$ cat src/rtl/rx_block_assembler_if.sv
// rx_block_assembler_if
//   Byte-in / block-out bundle for the receive-side block assembler.
//   slave  : seen by the assembler (bytes and ready in, block and status out)
//   master : seen by the producer/consumer side
//   rx_data/rx_valid  byte strobe from the UART receiver
//   block_ready       downstream accepts the held block
//   block_out/valid   assembled block, first byte in the top DATA_W bits
//   byte_count/busy   fill level, busy = fill level non-zero
//   timeout_err       one-cycle pulse, partial packet discarded
//   overrun_err       one-cycle pulse, byte dropped while block held
interface rx_block_assembler_if #(
    parameter int DATA_W    = 8,
    parameter int NUM_BYTES = 16,
    parameter int CNT_W     = 5
);
    logic [DATA_W-1:0]           rx_data;
    logic                        rx_valid;
    logic                        block_ready;
    logic [DATA_W*NUM_BYTES-1:0] block_out;
    logic                        block_valid;
    logic [CNT_W-1:0]            byte_count;
    logic                        busy;
    logic                        timeout_err;
    logic                        overrun_err;

    modport slave (
        input  rx_data, rx_valid, block_ready,
        output block_out, block_valid, byte_count, busy, timeout_err, overrun_err
    );

    modport master (
        output rx_data, rx_valid, block_ready,
        input  block_out, block_valid, byte_count, busy, timeout_err, overrun_err
    );
endinterface

$ cat src/rtl/rx_block_assembler.sv
// rx_block_assembler
//   Receive-side SIPO stage: shifts NUM_BYTES received bytes into one block,
//   holds the completed block until the downstream stage takes it, and
//   discards a partial packet after TIMEOUT_CYC idle cycles.
//   clk   : system clock, rising edge
//   reset : synchronous, active-high
//   bus   : rx_block_assembler_if.slave (byte input, block output, status)
module rx_block_assembler #(
    parameter int DATA_W      = 8,
    parameter int NUM_BYTES   = 16,
    parameter int TIMEOUT_CYC = 50000,
    parameter int CNT_W       = 5
) (
    input logic                  clk,
    input logic                  reset,
    rx_block_assembler_if.slave  bus
);
    localparam int BLK_W = DATA_W * NUM_BYTES;
    localparam int TO_W  = $clog2(TIMEOUT_CYC + 1);

    typedef enum logic [1:0] {
        IDLE    = 2'd0,
        COLLECT = 2'd1,
        FULL    = 2'd2
    } state_t;

    state_t             r_state, w_state_nxt;
    logic [BLK_W-1:0]   r_shift, w_shift_nxt;
    logic [CNT_W-1:0]   r_count, w_count_nxt;
    logic [TO_W-1:0]    r_tcnt,  w_tcnt_nxt;
    logic               r_timeout_err, w_timeout_nxt;
    logic               r_overrun_err, w_overrun_nxt;
    logic [BLK_W-1:0]   w_shifted;

    assign w_shifted = {r_shift[BLK_W-DATA_W-1:0], bus.rx_data};

    always_ff @(posedge clk) begin
        if (reset) begin
            r_state       <= IDLE;
            r_shift       <= '0;
            r_count       <= '0;
            r_tcnt        <= '0;
            r_timeout_err <= 1'b0;
            r_overrun_err <= 1'b0;
        end else begin
            r_state       <= w_state_nxt;
            r_shift       <= w_shift_nxt;
            r_count       <= w_count_nxt;
            r_tcnt        <= w_tcnt_nxt;
            r_timeout_err <= w_timeout_nxt;
            r_overrun_err <= w_overrun_nxt;
        end
    end

    always_comb begin
        w_state_nxt   = r_state;
        w_shift_nxt   = r_shift;
        w_count_nxt   = r_count;
        w_tcnt_nxt    = '0;
        w_timeout_nxt = 1'b0;
        w_overrun_nxt = 1'b0;
        unique case (r_state)
            IDLE, COLLECT: begin
                if (bus.rx_valid) begin
                    w_shift_nxt = w_shifted;
                    w_count_nxt = r_count + 1'b1;
                    w_state_nxt = (r_count == CNT_W'(NUM_BYTES - 1)) ? FULL : COLLECT;
                end else if (r_state == COLLECT) begin
                    if (r_tcnt == TO_W'(TIMEOUT_CYC - 1)) begin
                        w_shift_nxt   = '0;
                        w_count_nxt   = '0;
                        w_state_nxt   = IDLE;
                        w_timeout_nxt = 1'b1;
                    end else begin
                        w_tcnt_nxt = r_tcnt + 1'b1;
                    end
                end
            end
            FULL: begin
                if (bus.block_ready) begin
                    // Handoff frees the register this cycle, so a coincident
                    // byte becomes byte 1 of the next block instead of an overrun.
                    if (bus.rx_valid) begin
                        w_shift_nxt = w_shifted;
                        w_count_nxt = CNT_W'(1);
                        w_state_nxt = (NUM_BYTES == 1) ? FULL : COLLECT;
                    end else begin
                        w_count_nxt = '0;
                        w_state_nxt = IDLE;
                    end
                end else if (bus.rx_valid) begin
                    w_overrun_nxt = 1'b1;
                end
            end
            default: begin
                w_state_nxt = IDLE;
                w_count_nxt = '0;
            end
        endcase
    end

    assign bus.block_out   = r_shift;
    assign bus.block_valid = (r_state == FULL);
    assign bus.byte_count  = r_count;
    assign bus.busy        = (r_count != '0);
    assign bus.timeout_err = r_timeout_err;
    assign bus.overrun_err = r_overrun_err;
endmodule

$ cat src/flat_wrapper.sv
// flat-port wrapper written by rule: the top's interface ports become plain ports
module rx_block_assembler_flat 
#(
    parameter int DATA_W      = 8,
    parameter int NUM_BYTES   = 16,
    parameter int TIMEOUT_CYC = 50000,
    parameter int CNT_W       = 5
)
  (clk, reset, bus_rx_data, bus_rx_valid, bus_block_ready, bus_block_out, bus_block_valid, bus_byte_count, bus_busy, bus_timeout_err, bus_overrun_err);
  rx_block_assembler_if #(.DATA_W(DATA_W), .NUM_BYTES(NUM_BYTES), .CNT_W(CNT_W)) bus_i ();
  input logic clk;
  input logic reset;
  input wire logic [$bits(bus_i.rx_data)-1:0] bus_rx_data;
  input wire logic [$bits(bus_i.rx_valid)-1:0] bus_rx_valid;
  input wire logic [$bits(bus_i.block_ready)-1:0] bus_block_ready;
  output wire logic [$bits(bus_i.block_out)-1:0] bus_block_out;
  output wire logic [$bits(bus_i.block_valid)-1:0] bus_block_valid;
  output wire logic [$bits(bus_i.byte_count)-1:0] bus_byte_count;
  output wire logic [$bits(bus_i.busy)-1:0] bus_busy;
  output wire logic [$bits(bus_i.timeout_err)-1:0] bus_timeout_err;
  output wire logic [$bits(bus_i.overrun_err)-1:0] bus_overrun_err;
  assign bus_i.rx_data = bus_rx_data;
  assign bus_i.rx_valid = bus_rx_valid;
  assign bus_i.block_ready = bus_block_ready;
  assign bus_block_out = bus_i.block_out;
  assign bus_block_valid = bus_i.block_valid;
  assign bus_byte_count = bus_i.byte_count;
  assign bus_busy = bus_i.busy;
  assign bus_timeout_err = bus_i.timeout_err;
  assign bus_overrun_err = bus_i.overrun_err;
  rx_block_assembler #(.DATA_W(DATA_W), .NUM_BYTES(NUM_BYTES), .TIMEOUT_CYC(TIMEOUT_CYC), .CNT_W(CNT_W)) u_core (.clk(clk), .reset(reset), .bus(bus_i));
endmodule
$ cat config.mk
export PLATFORM = ihp-sg13g2
export DESIGN_NAME = rx_block_assembler_flat
export DESIGN_NICKNAME = d
export VERILOG_FILES = /design/src/rtl/rx_block_assembler_if.sv /design/src/rtl/rx_block_assembler.sv /design/src/flat_wrapper.sv
export SDC_FILE = /design/constraint.sdc
export NUM_CORES = 1
export LEC_CHECK = 0
export BUFFER_PORTS_ARGS = -buffer_cell sg13g2_buf_2
export CORE_MARGIN = 18
export CORE_UTILIZATION = 29
export CTS_BUF_LIST = sg13g2_buf_8
export DETAILED_ROUTE_END_ITERATION = 7
export GPL_TIMING_DRIVEN = 0
export HOLD_SLACK_MARGIN = 0.03
export PLACE_DENSITY = 0.59
export RECOVER_POWER = 100
export SLEW_MARGIN = 10
export SYNTH_ARGS = -nofsm -noshare
export SYNTH_HDL_FRONTEND = slang
export SYNTH_SLANG_ARGS = --single-unit
$ cat constraint.sdc
create_clock -name clk -period 2.3 [get_ports clk]
set_input_delay 0.46 -clock clk [delete_from_list [all_inputs] [get_ports clk]]
set_output_delay 0.46 -clock clk [all_outputs]
set_load 0.01 [all_outputs]
==> results of run 1 <==
-- kinds of logic after synthesis --
group | count (synthesis) | share of synthesized area
buffers and inverters | 175 | 0.129
AND/OR/NAND/NOR | 202 | 0.129
other | 1 | 0.000594
flip-flops | 153 | 0.613
XOR/XNOR | 15 | 0.0178
AO/OA/AOI/OAI | 146 | 0.110
-- cell type report --
type,count,area (sq um)
timing repair buffer,178,1310
multi-input combinational,363,3130
fill,2767,26400
clock inverter,7,38.1
inverter,136,740
buffer,39,443
clock buffer,49,1160
tie,153,1110
sequential,153,7500
-- cell usage after synthesis --
cell type	instances	share of area
nand3_1	4	0.0030
buf_4	2	0.0024
nand2_1	140	0.083
or3_1	3	0.0031
nor2_1	25	0.015
nor4_1	3	0.0027
buf_2	16	0.012
a21o_1	1	0.0010
dfrbpq_1	153	0.61
buf_16	13	0.048
nor2b_1	3	0.0022
buf_1	7	0.0042
tiehi	1	0.00059
nor2b_2	1	0.0010
a221oi_1	4	0.0047
nor4_2	1	0.0018
nor3_1	4	0.0030
xnor2_1	7	0.0083
o21ai_1	134	0.099
a21oi_1	7	0.0052
xor2_1	8	0.0095
inv_1	136	0.061
nand3b_1	1	0.0010
nand4_1	5	0.0045
and2_1	7	0.0052
or2_1	1	0.00074
buf_8	1	0.0019
nand2b_1	4	0.0030
-- per-layer routing --
| layer | GRT usage | vias to the layer above | share of wire |
|---|---|---|---|
| Metal5 | 0 | - | 0 |
| Metal3 | 0.0985 | 32 | 0.46 |
| Metal1 | - | 2873 | - |
| Metal2 | 0.140 | 2087 | 0.53 |
| Metal4 | 0 | 0 | 0.0080 |
-- worst paths after layout --
path | end | slack (ns) | depth (start not counted)
hold reg to reg | u_core.bus.block_out[121]$_SDFFE_PP0P_ | 0.29 | 2
setup reg to reg | u_core.bus.block_out[95]$_SDFFE_PP0P_ | 0.30 | 11
setup / recovery | u_core.bus.block_out[95]$_SDFFE_PP0P_ | 0.30 | 11
hold / removal | u_core.bus.block_out[121]$_SDFFE_PP0P_ | 0.29 | 2
-- sequential cells by signal (all words and copies together), names as in the netlist --
signal	cells
u_core.bus.timeout_err	1
u_core.r_state	2
u_core.r_tcnt	16
u_core.bus.overrun_err	1
u_core.bus.byte_count	5
u_core.bus.block_out	128
-- power by group through the flow --
stage | Sequential (W) | Combinational (W) | Clock, W
CTS | 0.00364 | 0.000211 | 0.00246
floorplan | 0.00367 | 0.000138 | 0
global route | 0.00364 | 0.000192 | 0.00258
global placement | 0.00367 | 0.000192 | 0
detailed placement | 0.00367 | 0.000211 | 0
finish | 0.00364 | 0.000167 | 0.00239
-- layout by cell type (no fill, tap or decap), types with 8 or more instances in the layout --
cell type and count:
buf_1 193, buf_2 18, buf_8 50, dfrbpq_1 153
inv_1 143, nand2_1 140, nor2_1 25, o21ai_1 134
tiehi 153, xor2_1 8
-- worst max-delay path: stages, from the launching register on --
cell      delay, ns
dfrbpq_1       0.22
nand4_1        0.13
buf_1          0.16
or3_1          0.17
buf_4          0.09
o21ai_1        0.08
buf_1          0.15
buf_8          0.11
buf_1          0.29
buf_16         0.16
buf_1          0.21
o21ai_1        0.09
-- per-stage QoR --
stage	cells	util	hold slack (ns)	total power, W
after floorplan	844	-	0.284	0.00381
after global placement	990	0.350	0.280	0.00386
after detailed placement	1022	0.356	0.280	0.00388
after CTS	1078	0.384	0.268	0.00631
after global routing	1078	0.369	0.270	0.00641
final	1078	0.369	0.289	0.00620
==> flow_metrics.py, run 1 <==
metrics = {
    "routing": {
        "metal3_length_mm": 11.6,
        "wl_mm": 25.1,
        "drc": 0,
        "ant_nets": 0,
        "first_iter_violations": 173,
        "via_per_inst": 4.63,
        "via_count": 4992,
        "wirelength_metal2_mm": 13.3,
        "first_pass_iters": 4,
        "wl_metal4_um": 201,
        "wl_per_cell_um": 23.3,
    },
    "synth": {
        "synth.ff_latch_count": 153,
        "synthesis.area_sq_mm": 0.0122,
        "ys_seq_area_frac": 0.613,
        "ys_warn_count": 1,
        "ys_types": 28,
        "netlist_instances": 692,
        "postSynthAreaPerCell_sq_um": 17.7,
    },
    "critical_path": {
        "cp_data_required_time_ns": 2.47,
        "critPathCaptureType": "flip-flop",
        "cp.arrival_ns": 2.17,
        "worstSetupStartpointType": "flip-flop",
        "path_class": "reg -> reg",
        "rr_startpoint": "u_core.r_tcnt[0]$_SDFF_PP0_",
        "critPathLaunch": "u_core.r_tcnt[0]$_SDFF_PP0_",
        "crit_fanout": 8,
    },
    "timing": {
        "timing.final.ws_setup_ns": 0.299,
        "worst_slew_pin_slew_ns": 0.386,
        "period_share": 0.870,
        "slew_headroom": 0.846,
        "drv_slew": 0,
        "setup_tns_ns": 0,
        "rsz0062_at_grt": "false",
        "setup_viol": 0,
        "drv_fanout": 1,
        "max_freq_ghz": 0.500,
        "hold_viol_final": 0,
        "fin_crit_ns": 2.00,
        "clock-skew-final_ns": 0.00556,
    },
    "hold_path": {
        "hold_class": "reg -> reg",
        "min-delay-start": "u_core.bus.block_out[113]$_SDFFE_PP0P_",
    },
    "die": {
        "fp-row-count": 54,
        "io_pins": 149,
        "die_area_sq_mm": 0.0582,
        "dieWidth_um": 241,
        "die_h_um": 241,
        "core_sq_mm": 0.0418,
        "n_tap_cell": 0,
        "initial_core_util": 0.292,
    },
    "clock_network": {
        "cts_root_buf": "buf_8",
        "clk_latency_ns": 0.30,
        "postCtsSetupRepairBufs": 0,
        "clkTransAtPathRegs_ns": 0.03,
        "cts_tree": "done",
        "cts_sinks": 153,
        "cts_hold_buffers": 0,
        "numCtsBuffers": 49,
        "post_cts_resized": 0,
        "cts_buffer_depth": 3,
        "htreeDepth": 5,
    },
    "run": {
        "drv_cap": 0,
    },
    "place": {
        "pre_cts_slack_ns": 0.0451,
        "io_buffers": 146,
        "gp_congestion": 0.528,
        "dp_hpwl_mm": 19.9,
        "placed_cell_area_sq_mm": 0.0149,
    },
    "power": {
        "ir_drop_uv": 6150,
        "internal_power_w": 0.00525,
        "pwr-share-comb": 0.027,
        "clockPowerShare": 0.386,
        "p_seq_frac": 0.587,
        "power_switching_w": 0.000951,
        "cellLeakagePower_nw": 1700,
        "powerDensity_mw_per_mm2": 402,
        "swShare": 0.153,
    },
    "grt": {
        "antenna_found_initial": 0,
        "grt_pass1_wl_mm": 38.5,
        "grt_pass1_vias": 5526,
        "grt_use_total": 0.0587,
        "grt_max_degree": 17,
        "globalRouteOverflowTotal": 0,
    },
    "final_layout": {
        "fin_nets": 1085,
        "areaGrowthSynthToFinish_pct": 26.1,
        "n_antenna_cell": 0,
        "final_layout_size_suffix_gt1_frac": 0.0677,
        "final_area_sq_mm": 0.0154,
    },
    "status": {
        "outcome": "complete, but fails checks",
        "violations": "fanout limit",
    },
}
Note: power is estimated with default switching activity, not from simulation.
==> run 2: changes to the inputs <==
ABC_AREA = 1   (was not set)
PLACE_DENSITY = 0.58   (was 0.59)
SLEW_MARGIN = 20   (was 10)
==> flow_metrics.py, run 2 <==
metrics = {
    "timing": {
        "setup_viol": 0,
        "drv_fanout": 1,
        "hold_viol_final": 0,
        "drv_slew": 0,
        "setup_tns_ns": 0,
        "clock-skew-final_ns": 0.00643,
        "worst_slew_pin_slew_ns": 0.337,
        "rsz0062_at_grt": "false",
        "period_share": 0.887,
        "slew_headroom": 0.866,
        "fin_crit_ns": 2.04,
        "timing.final.ws_setup_ns": 0.259,
        "max_freq_ghz": 0.490,
    },
    "critical_path": {
        "reg2reg_depth": 15,
        "worstSetupEndpoint": "u_core.bus.block_out[118]$_SDFFE_PP0P_",
        "crit_fanout": 8,
        "cp_data_required_time_ns": 2.46,
        "rr_startpoint": "u_core.r_tcnt[14]$_SDFF_PP0_",
        "critPathCaptureType": "flip-flop",
        "worstSetupStartpointType": "flip-flop",
        "path_class": "reg -> reg",
        "critPathLaunch": "u_core.r_tcnt[14]$_SDFF_PP0_",
        "r2r_slack_ns": 0.26,
        "worstReg2RegEnd": "u_core.bus.block_out[118]$_SDFFE_PP0P_",
        "cp.arrival_ns": 2.20,
    },
    "power": {
        "p_total_w": 0.00668,
        "pwr-share-comb": 0.066,
        "ir_drop_uv": 11000,
        "power_switching_w": 0.00119,
        "p_seq_frac": 0.571,
        "internal_power_w": 0.00549,
        "cellLeakagePower_nw": 1820,
        "swShare": 0.178,
        "powerDensity_mw_per_mm2": 392,
        "clockPowerShare": 0.363,
    },
    "grt": {
        "grt_pass1_wl_mm": 48.0,
        "grt_max_degree": 17,
        "grt_pass1_vias": 6783,
        "antenna_found_initial": 0,
        "grt_use_total": 0.0671,
        "globalRouteOverflowTotal": 0,
    },
    "synth": {
        "synthMuxAreaShare": 0,
        "ys.flop_type": "dfrbpq_1",
        "ys_seq_area_frac": 0.564,
        "ys_types": 22,
        "postSynthAreaPerCell_sq_um": 15.6,
        "ys_warn_count": 1,
        "synth_top_area_frac": 0.564,
        "synth-xor-area-share": 0,
        "synth_compound_area_frac": 0.0117,
        "netlist_instances": 850,
        "synth_top_cells_by_count": "nor2_1 (154), dfrbpq_1 (153), nor3_1 (149)",
        "synth_area_leaders": "dfrbpq_1 (56%), nor3_1 (10%), and2_1 (8.7%)",
        "synth_most_common_cell": "nor2_1",
        "synthesis.area_sq_mm": 0.0133,
        "yosysTopAreaCell": "dfrbpq_1",
        "synth_comb_area_leader": "simple AND/OR/NAND/NOR gates",
        "synth.ff_latch_count": 153,
        "synth-simple-area-share": 0.366,
    },
    "routing": {
        "metal3_length_mm": 14.2,
        "wl_mm": 30.7,
        "drc": 0,
        "via_per_inst": 5.05,
        "wl_metal4_um": 248,
        "wirelength_metal2_mm": 16.2,
        "highest_layer": "Metal5",
        "first_iter_violations": 272,
        "via_count": 6373,
        "ant_nets": 0,
        "wl_per_cell_um": 24.3,
        "first_pass_iters": 4,
    },
    "clock_network": {
        "cts_sinks": 153,
        "cts_root_buf": "buf_8",
        "cts_hold_buffers": 0,
        "clkTransAtPathRegs_ns": 0.03,
        "cts_buffer_depth": 3,
        "htreeDepth": 5,
        "clk_latency_ns": 0.30,
        "cts_tree": "done",
        "numCtsBuffers": 49,
    },
    "final_layout": {
        "largest_reg_flops": 128,
        "n_antenna_cell": 0,
        "final_layout_size_suffix_gt1_frac": 0.0641,
        "areaGrowthSynthToFinish_pct": 28.1,
        "fin_nets": 1270,
        "layout_commonest_cell": "buf_1",
        "final_util": 0.377,
        "fillers": 2994,
        "layout_common_cells": "buf_1 (242), nor2_1 (154), dfrbpq_1 (153), tiehi (153), nor3_1 (151)",
    },
    "place": {
        "io_buffers": 147,
        "dp_hpwl_mm": 24.3,
        "pre_cts_slack_ns": 0.104,
        "gp_congestion": 0.542,
    },
    "status": {
        "outcome": "complete, but fails checks",
        "violations": "fanout limit",
    },
    "die": {
        "n_tap_cell": 0,
        "die_area_sq_mm": 0.0626,
        "io_pins": 149,
        "initial_core_util": 0.294,
        "dieWidth_um": 250,
        "die_h_um": 250,
        "core_sq_mm": 0.0452,
        "fp-row-count": 56,
    },
    "run": {
        "drv_cap": 0,
    },
    "hold_path": {
        "min-delay-start": "u_core.r_tcnt[0]$_SDFF_PP0_",
        "hold_class": "reg -> reg",
        "hold_depth": 1,
    },
}
[run 2: worst min-delay path by stage]
stage / endpoint / slack [ns]
after floorplan: u_core.r_tcnt[0]$_SDFF_PP0_ / 0.26
after CTS: u_core.r_tcnt[0]$_SDFF_PP0_ / 0.29
after global placement: u_core.r_tcnt[0]$_SDFF_PP0_ / 0.27
after detailed placement: u_core.r_tcnt[0]$_SDFF_PP0_ / 0.28
after global routing: u_core.r_tcnt[0]$_SDFF_PP0_ / 0.31
final: u_core.r_tcnt[0]$_SDFF_PP0_ / 0.28
[run 2: repair_timing]
item	in CTS	in global routing
resized for setup	0	1
setup buffers	0	0
endpoints found under the setup margin	0	56
[run 2: routing by layer]
metal / vias up / global-route usage
Metal5: - / 0
Metal4: 8 / 0
Metal3: 65 / 0.113
Metal2: 2786 / 0.161
Metal1: 3514 / -
[run 2: worst max-delay path: stages (launching register included)]
cell and delay [ns]:
dfrbpq_1 0.22, nand2_1 0.07, nor3_1 0.11, nand3_1 0.12, nor3_2 0.12, nand2_1 0.07
nand2_1 0.05, nand2_2 0.09, nor2b_1 0.10, buf_2 0.14, buf_8 0.09, buf_2 0.16
buf_4 0.15, buf_1 0.19, nor2_1 0.07, nor3_1 0.12
[run 2: power groups by stage]
stage	combinational (W)	sequential, W	clock, W
after floorplan	0.000256	0.00384	0
after global placement	0.000448	0.00385	0
after detailed placement	0.000477	0.00385	0
after CTS	0.000480	0.00382	0.00247
after global routing	0.000509	0.00383	0.00260
final	0.000443	0.00381	0.00242
[run 2: area by class of cell]
class,instances,area (sq um),share of cell area
Sequential cell,153,7500,0.440
Multi-Input combinational cell,607,5000,0.294
Buffer,61,553,0.0325
Timing Repair Buffer,205,1510,0.0885
Inverter,28,165,0.00970
Clock inverter,7,38.1,0.00224
Clock buffer,49,1160,0.0679
Tie cell,153,1110,0.0652
[run 2: cells by family (layout without fill, tap and decap cells)]
logic type	after synthesis	in the layout
AND/OR/NAND/NOR	590	590
flip-flops	153	153
buffers and inverters	89	350
AO/OA/AOI/OAI	17	17
other	1	153
[run 2: metrics by stage]
step           area, sq um  cells  hold slack [ns]
2_1_floorplan        14400   1002            0.258
3_3_place_gp         15700   1149            0.274
3_5_place_dp         16200   1207            0.278
4_1_cts              17300   1263            0.286
5_1_grt              17000   1263            0.308
6_report             17000   1263            0.282
==> run 3: changes to the inputs <==
clock period = 2.2 ns   (was 2.3 ns; I/O delays follow)
==> flow_metrics.py, run 3 (same netlist as run 2, synthesis figures left out) <==
metrics = {
    "routing": {
        "first_iter_violations": 256,
        "via_count": 6344,
        "ant_nets": 0,
        "wl_mm": 30.7,
        "first_pass_iters": 4,
        "drc": 0,
        "via_per_inst": 5.02,
        "wl_per_cell_um": 24.3,
    },
    "timing": {
        "max_freq_ghz": 0.516,
        "period_share": 0.881,
        "drv_slew": 0,
        "slew_headroom": 0.867,
        "drv_fanout": 1,
        "clock-skew-final_ns": 0.00673,
        "setup_viol": 0,
        "setup_tns_ns": 0,
        "rsz0062_at_grt": "false",
        "fin_crit_ns": 1.94,
        "worst_slew_pin_slew_ns": 0.333,
        "hold_viol_final": 0,
    },
    "die": {
        "die_area_sq_mm": 0.0626,
        "dieWidth_um": 250,
        "fp-row-count": 56,
        "initial_core_util": 0.294,
        "die_h_um": 250,
        "core_sq_mm": 0.0452,
        "io_pins": 149,
        "n_tap_cell": 0,
    },
    "clock_network": {
        "cts_root_buf": "buf_8",
        "clk_latency_ns": 0.30,
        "cts_buffer_depth": 3,
        "cts_sinks": 153,
        "cts_hold_buffers": 0,
        "clkTransAtPathRegs_ns": 0.03,
        "htreeDepth": 5,
        "cts_tree": "done",
        "numCtsBuffers": 49,
    },
    "critical_path": {
        "cp_cell_sequence": "nand2_1 -> nor3_1 -> nand3_1 -> nor3_2 -> nand2_1 -> nand2_1 -> nand2_2 -> nor2b_2 -> buf_2 -> buf_1 -> buf_2 -> buf_1 -> buf_1 -> and2_1 -> nor3_1",
        "cp_data_required_time_ns": 2.38,
        "rr_startpoint": "u_core.r_tcnt[14]$_SDFF_PP0_",
        "cp.arrival_ns": 2.11,
        "reg2reg_depth": 15,
        "r2r_slack_ns": 0.26,
        "cp_slowest_cell": "dfrbpq_1",
        "slowest_delay_ns": 0.22,
        "worstReg2RegEnd": "u_core.bus.block_out[74]$_SDFFE_PP0P_",
        "critPathCaptureType": "flip-flop",
        "worstSetupStartpointType": "flip-flop",
        "crit_fanout": 8,
        "worstSetupEndpoint": "u_core.bus.block_out[74]$_SDFFE_PP0P_",
        "path_class": "reg -> reg",
        "critPathLaunch": "u_core.r_tcnt[14]$_SDFF_PP0_",
    },
    "grt": {
        "grt_pass1_wl_mm": 47.9,
        "metal4_usage": 0,
        "metal3_usage": 0.112,
        "grt_use_total": 0.0669,
        "antenna_found_initial": 0,
        "globalRouteOverflowTotal": 0,
        "grt_max_degree": 17,
        "grt_pass1_vias": 6784,
        "grt_util_metal2": 0.160,
        "top_usage_layer": "Metal2",
    },
    "final_layout": {
        "fillers": 2998,
        "areaGrowthSynthToFinish_pct": 27.9,
        "final_area_sq_mm": 0.0170,
        "n_antenna_cell": 0,
        "layout_common_cells": "buf_1 (242), nor2_1 (154), dfrbpq_1 (153), tiehi (153), nor3_1 (151)",
        "layout_commonest_cell": "buf_1",
        "largest_reg_flops": 128,
        "final_layout_size_suffix_gt1_frac": 0.0641,
        "fin_nets": 1270,
        "final_util": 0.376,
    },
    "hold_path": {
        "hold_class": "reg -> reg",
    },
    "power": {
        "ir_drop_uv": 11600,
        "cellLeakagePower_nw": 1820,
        "powerDensity_mw_per_mm2": 411,
        "p_total_w": 0.00698,
    },
    "status": {
        "outcome": "complete, but fails checks",
        "violations": "fanout limit",
    },
    "place": {
        "dp_hpwl_mm": 24.3,
        "io_buffers": 147,
        "gp_congestion": 0.542,
        "placed_cell_area_sq_mm": 0.0162,
    },
    "run": {
        "drv_cap": 0,
    },
}
run 3: timing repair:
item                       4_1_cts  5_1_grt
hold endpoints to repair         0        0
setup buffers                    0        0
setup endpoints to repair       10        8
resized for setup                1        3
run 3: worst min-delay path by stage:
stage	startpoint	to	slack, ns	depth (start not counted)
6_report	u_core.r_tcnt[0]$_SDFF_PP0_	u_core.r_tcnt[0]$_SDFF_PP0_	0.28	1
2_1_floorplan	u_core.r_tcnt[0]$_SDFF_PP0_	u_core.r_tcnt[0]$_SDFF_PP0_	0.26	1
3_5_place_dp	u_core.r_tcnt[0]$_SDFF_PP0_	u_core.r_tcnt[0]$_SDFF_PP0_	0.28	1
4_1_cts	u_core.r_tcnt[0]$_SDFF_PP0_	u_core.r_tcnt[0]$_SDFF_PP0_	0.29	1
3_3_place_gp	u_core.r_tcnt[0]$_SDFF_PP0_	u_core.r_tcnt[0]$_SDFF_PP0_	0.27	1
5_1_grt	u_core.r_tcnt[0]$_SDFF_PP0_	u_core.r_tcnt[0]$_SDFF_PP0_	0.31	1
run 3: critical path: cells and delay by family, from the launching register on:
family | cells | cell delay, ns
flip-flops | 1 | 0.22
AND/OR/NAND/NOR | 10 | 0.89
buffers and inverters | 5 | 0.71
run 3: report_power, final:
part / switching [W] / internal (W)
logic: 0.000280 / 0.000181
clock network: 0.000896 / 0.00164
registers: 0.0000704 / 0.00392
run 3: metrics by stage:
stage               worst slack [ns]  std cells  hold slack [ns]
floorplan                      0.859       1002            0.258
global placement               0.415       1149            0.274
detailed placement           0.00354       1207            0.278
CTS                            0.126       1263            0.286
global route                  0.0327       1263            0.308
finish                         0.262       1263            0.282
run 3: area by class of cell:
| cell class | instances | area [sq um] | share of cell area |
|---|---|---|---|
| sequential | 153 | 7500 | 0.441 |
| multi-input combinational | 607 | 5010 | 0.294 |
| timing repair buffer | 205 | 1510 | 0.0890 |
| clock buffer | 49 | 1160 | 0.0680 |
| tie | 153 | 1110 | 0.0653 |
| buffer | 61 | 519 | 0.0305 |
| inverter | 28 | 165 | 0.00971 |
| clock inverter | 7 | 38.1 | 0.00224 |
run 3: routing by layer:
layer / wire, um / part of all wire / vias up
Metal4: 222 / 0.0072 / 8
Metal2: 16200 / 0.53 / 2758
Metal5: 17 / 0.00055 / -
Metal3: 14200 / 0.46 / 68
Metal1: - / - / 3510
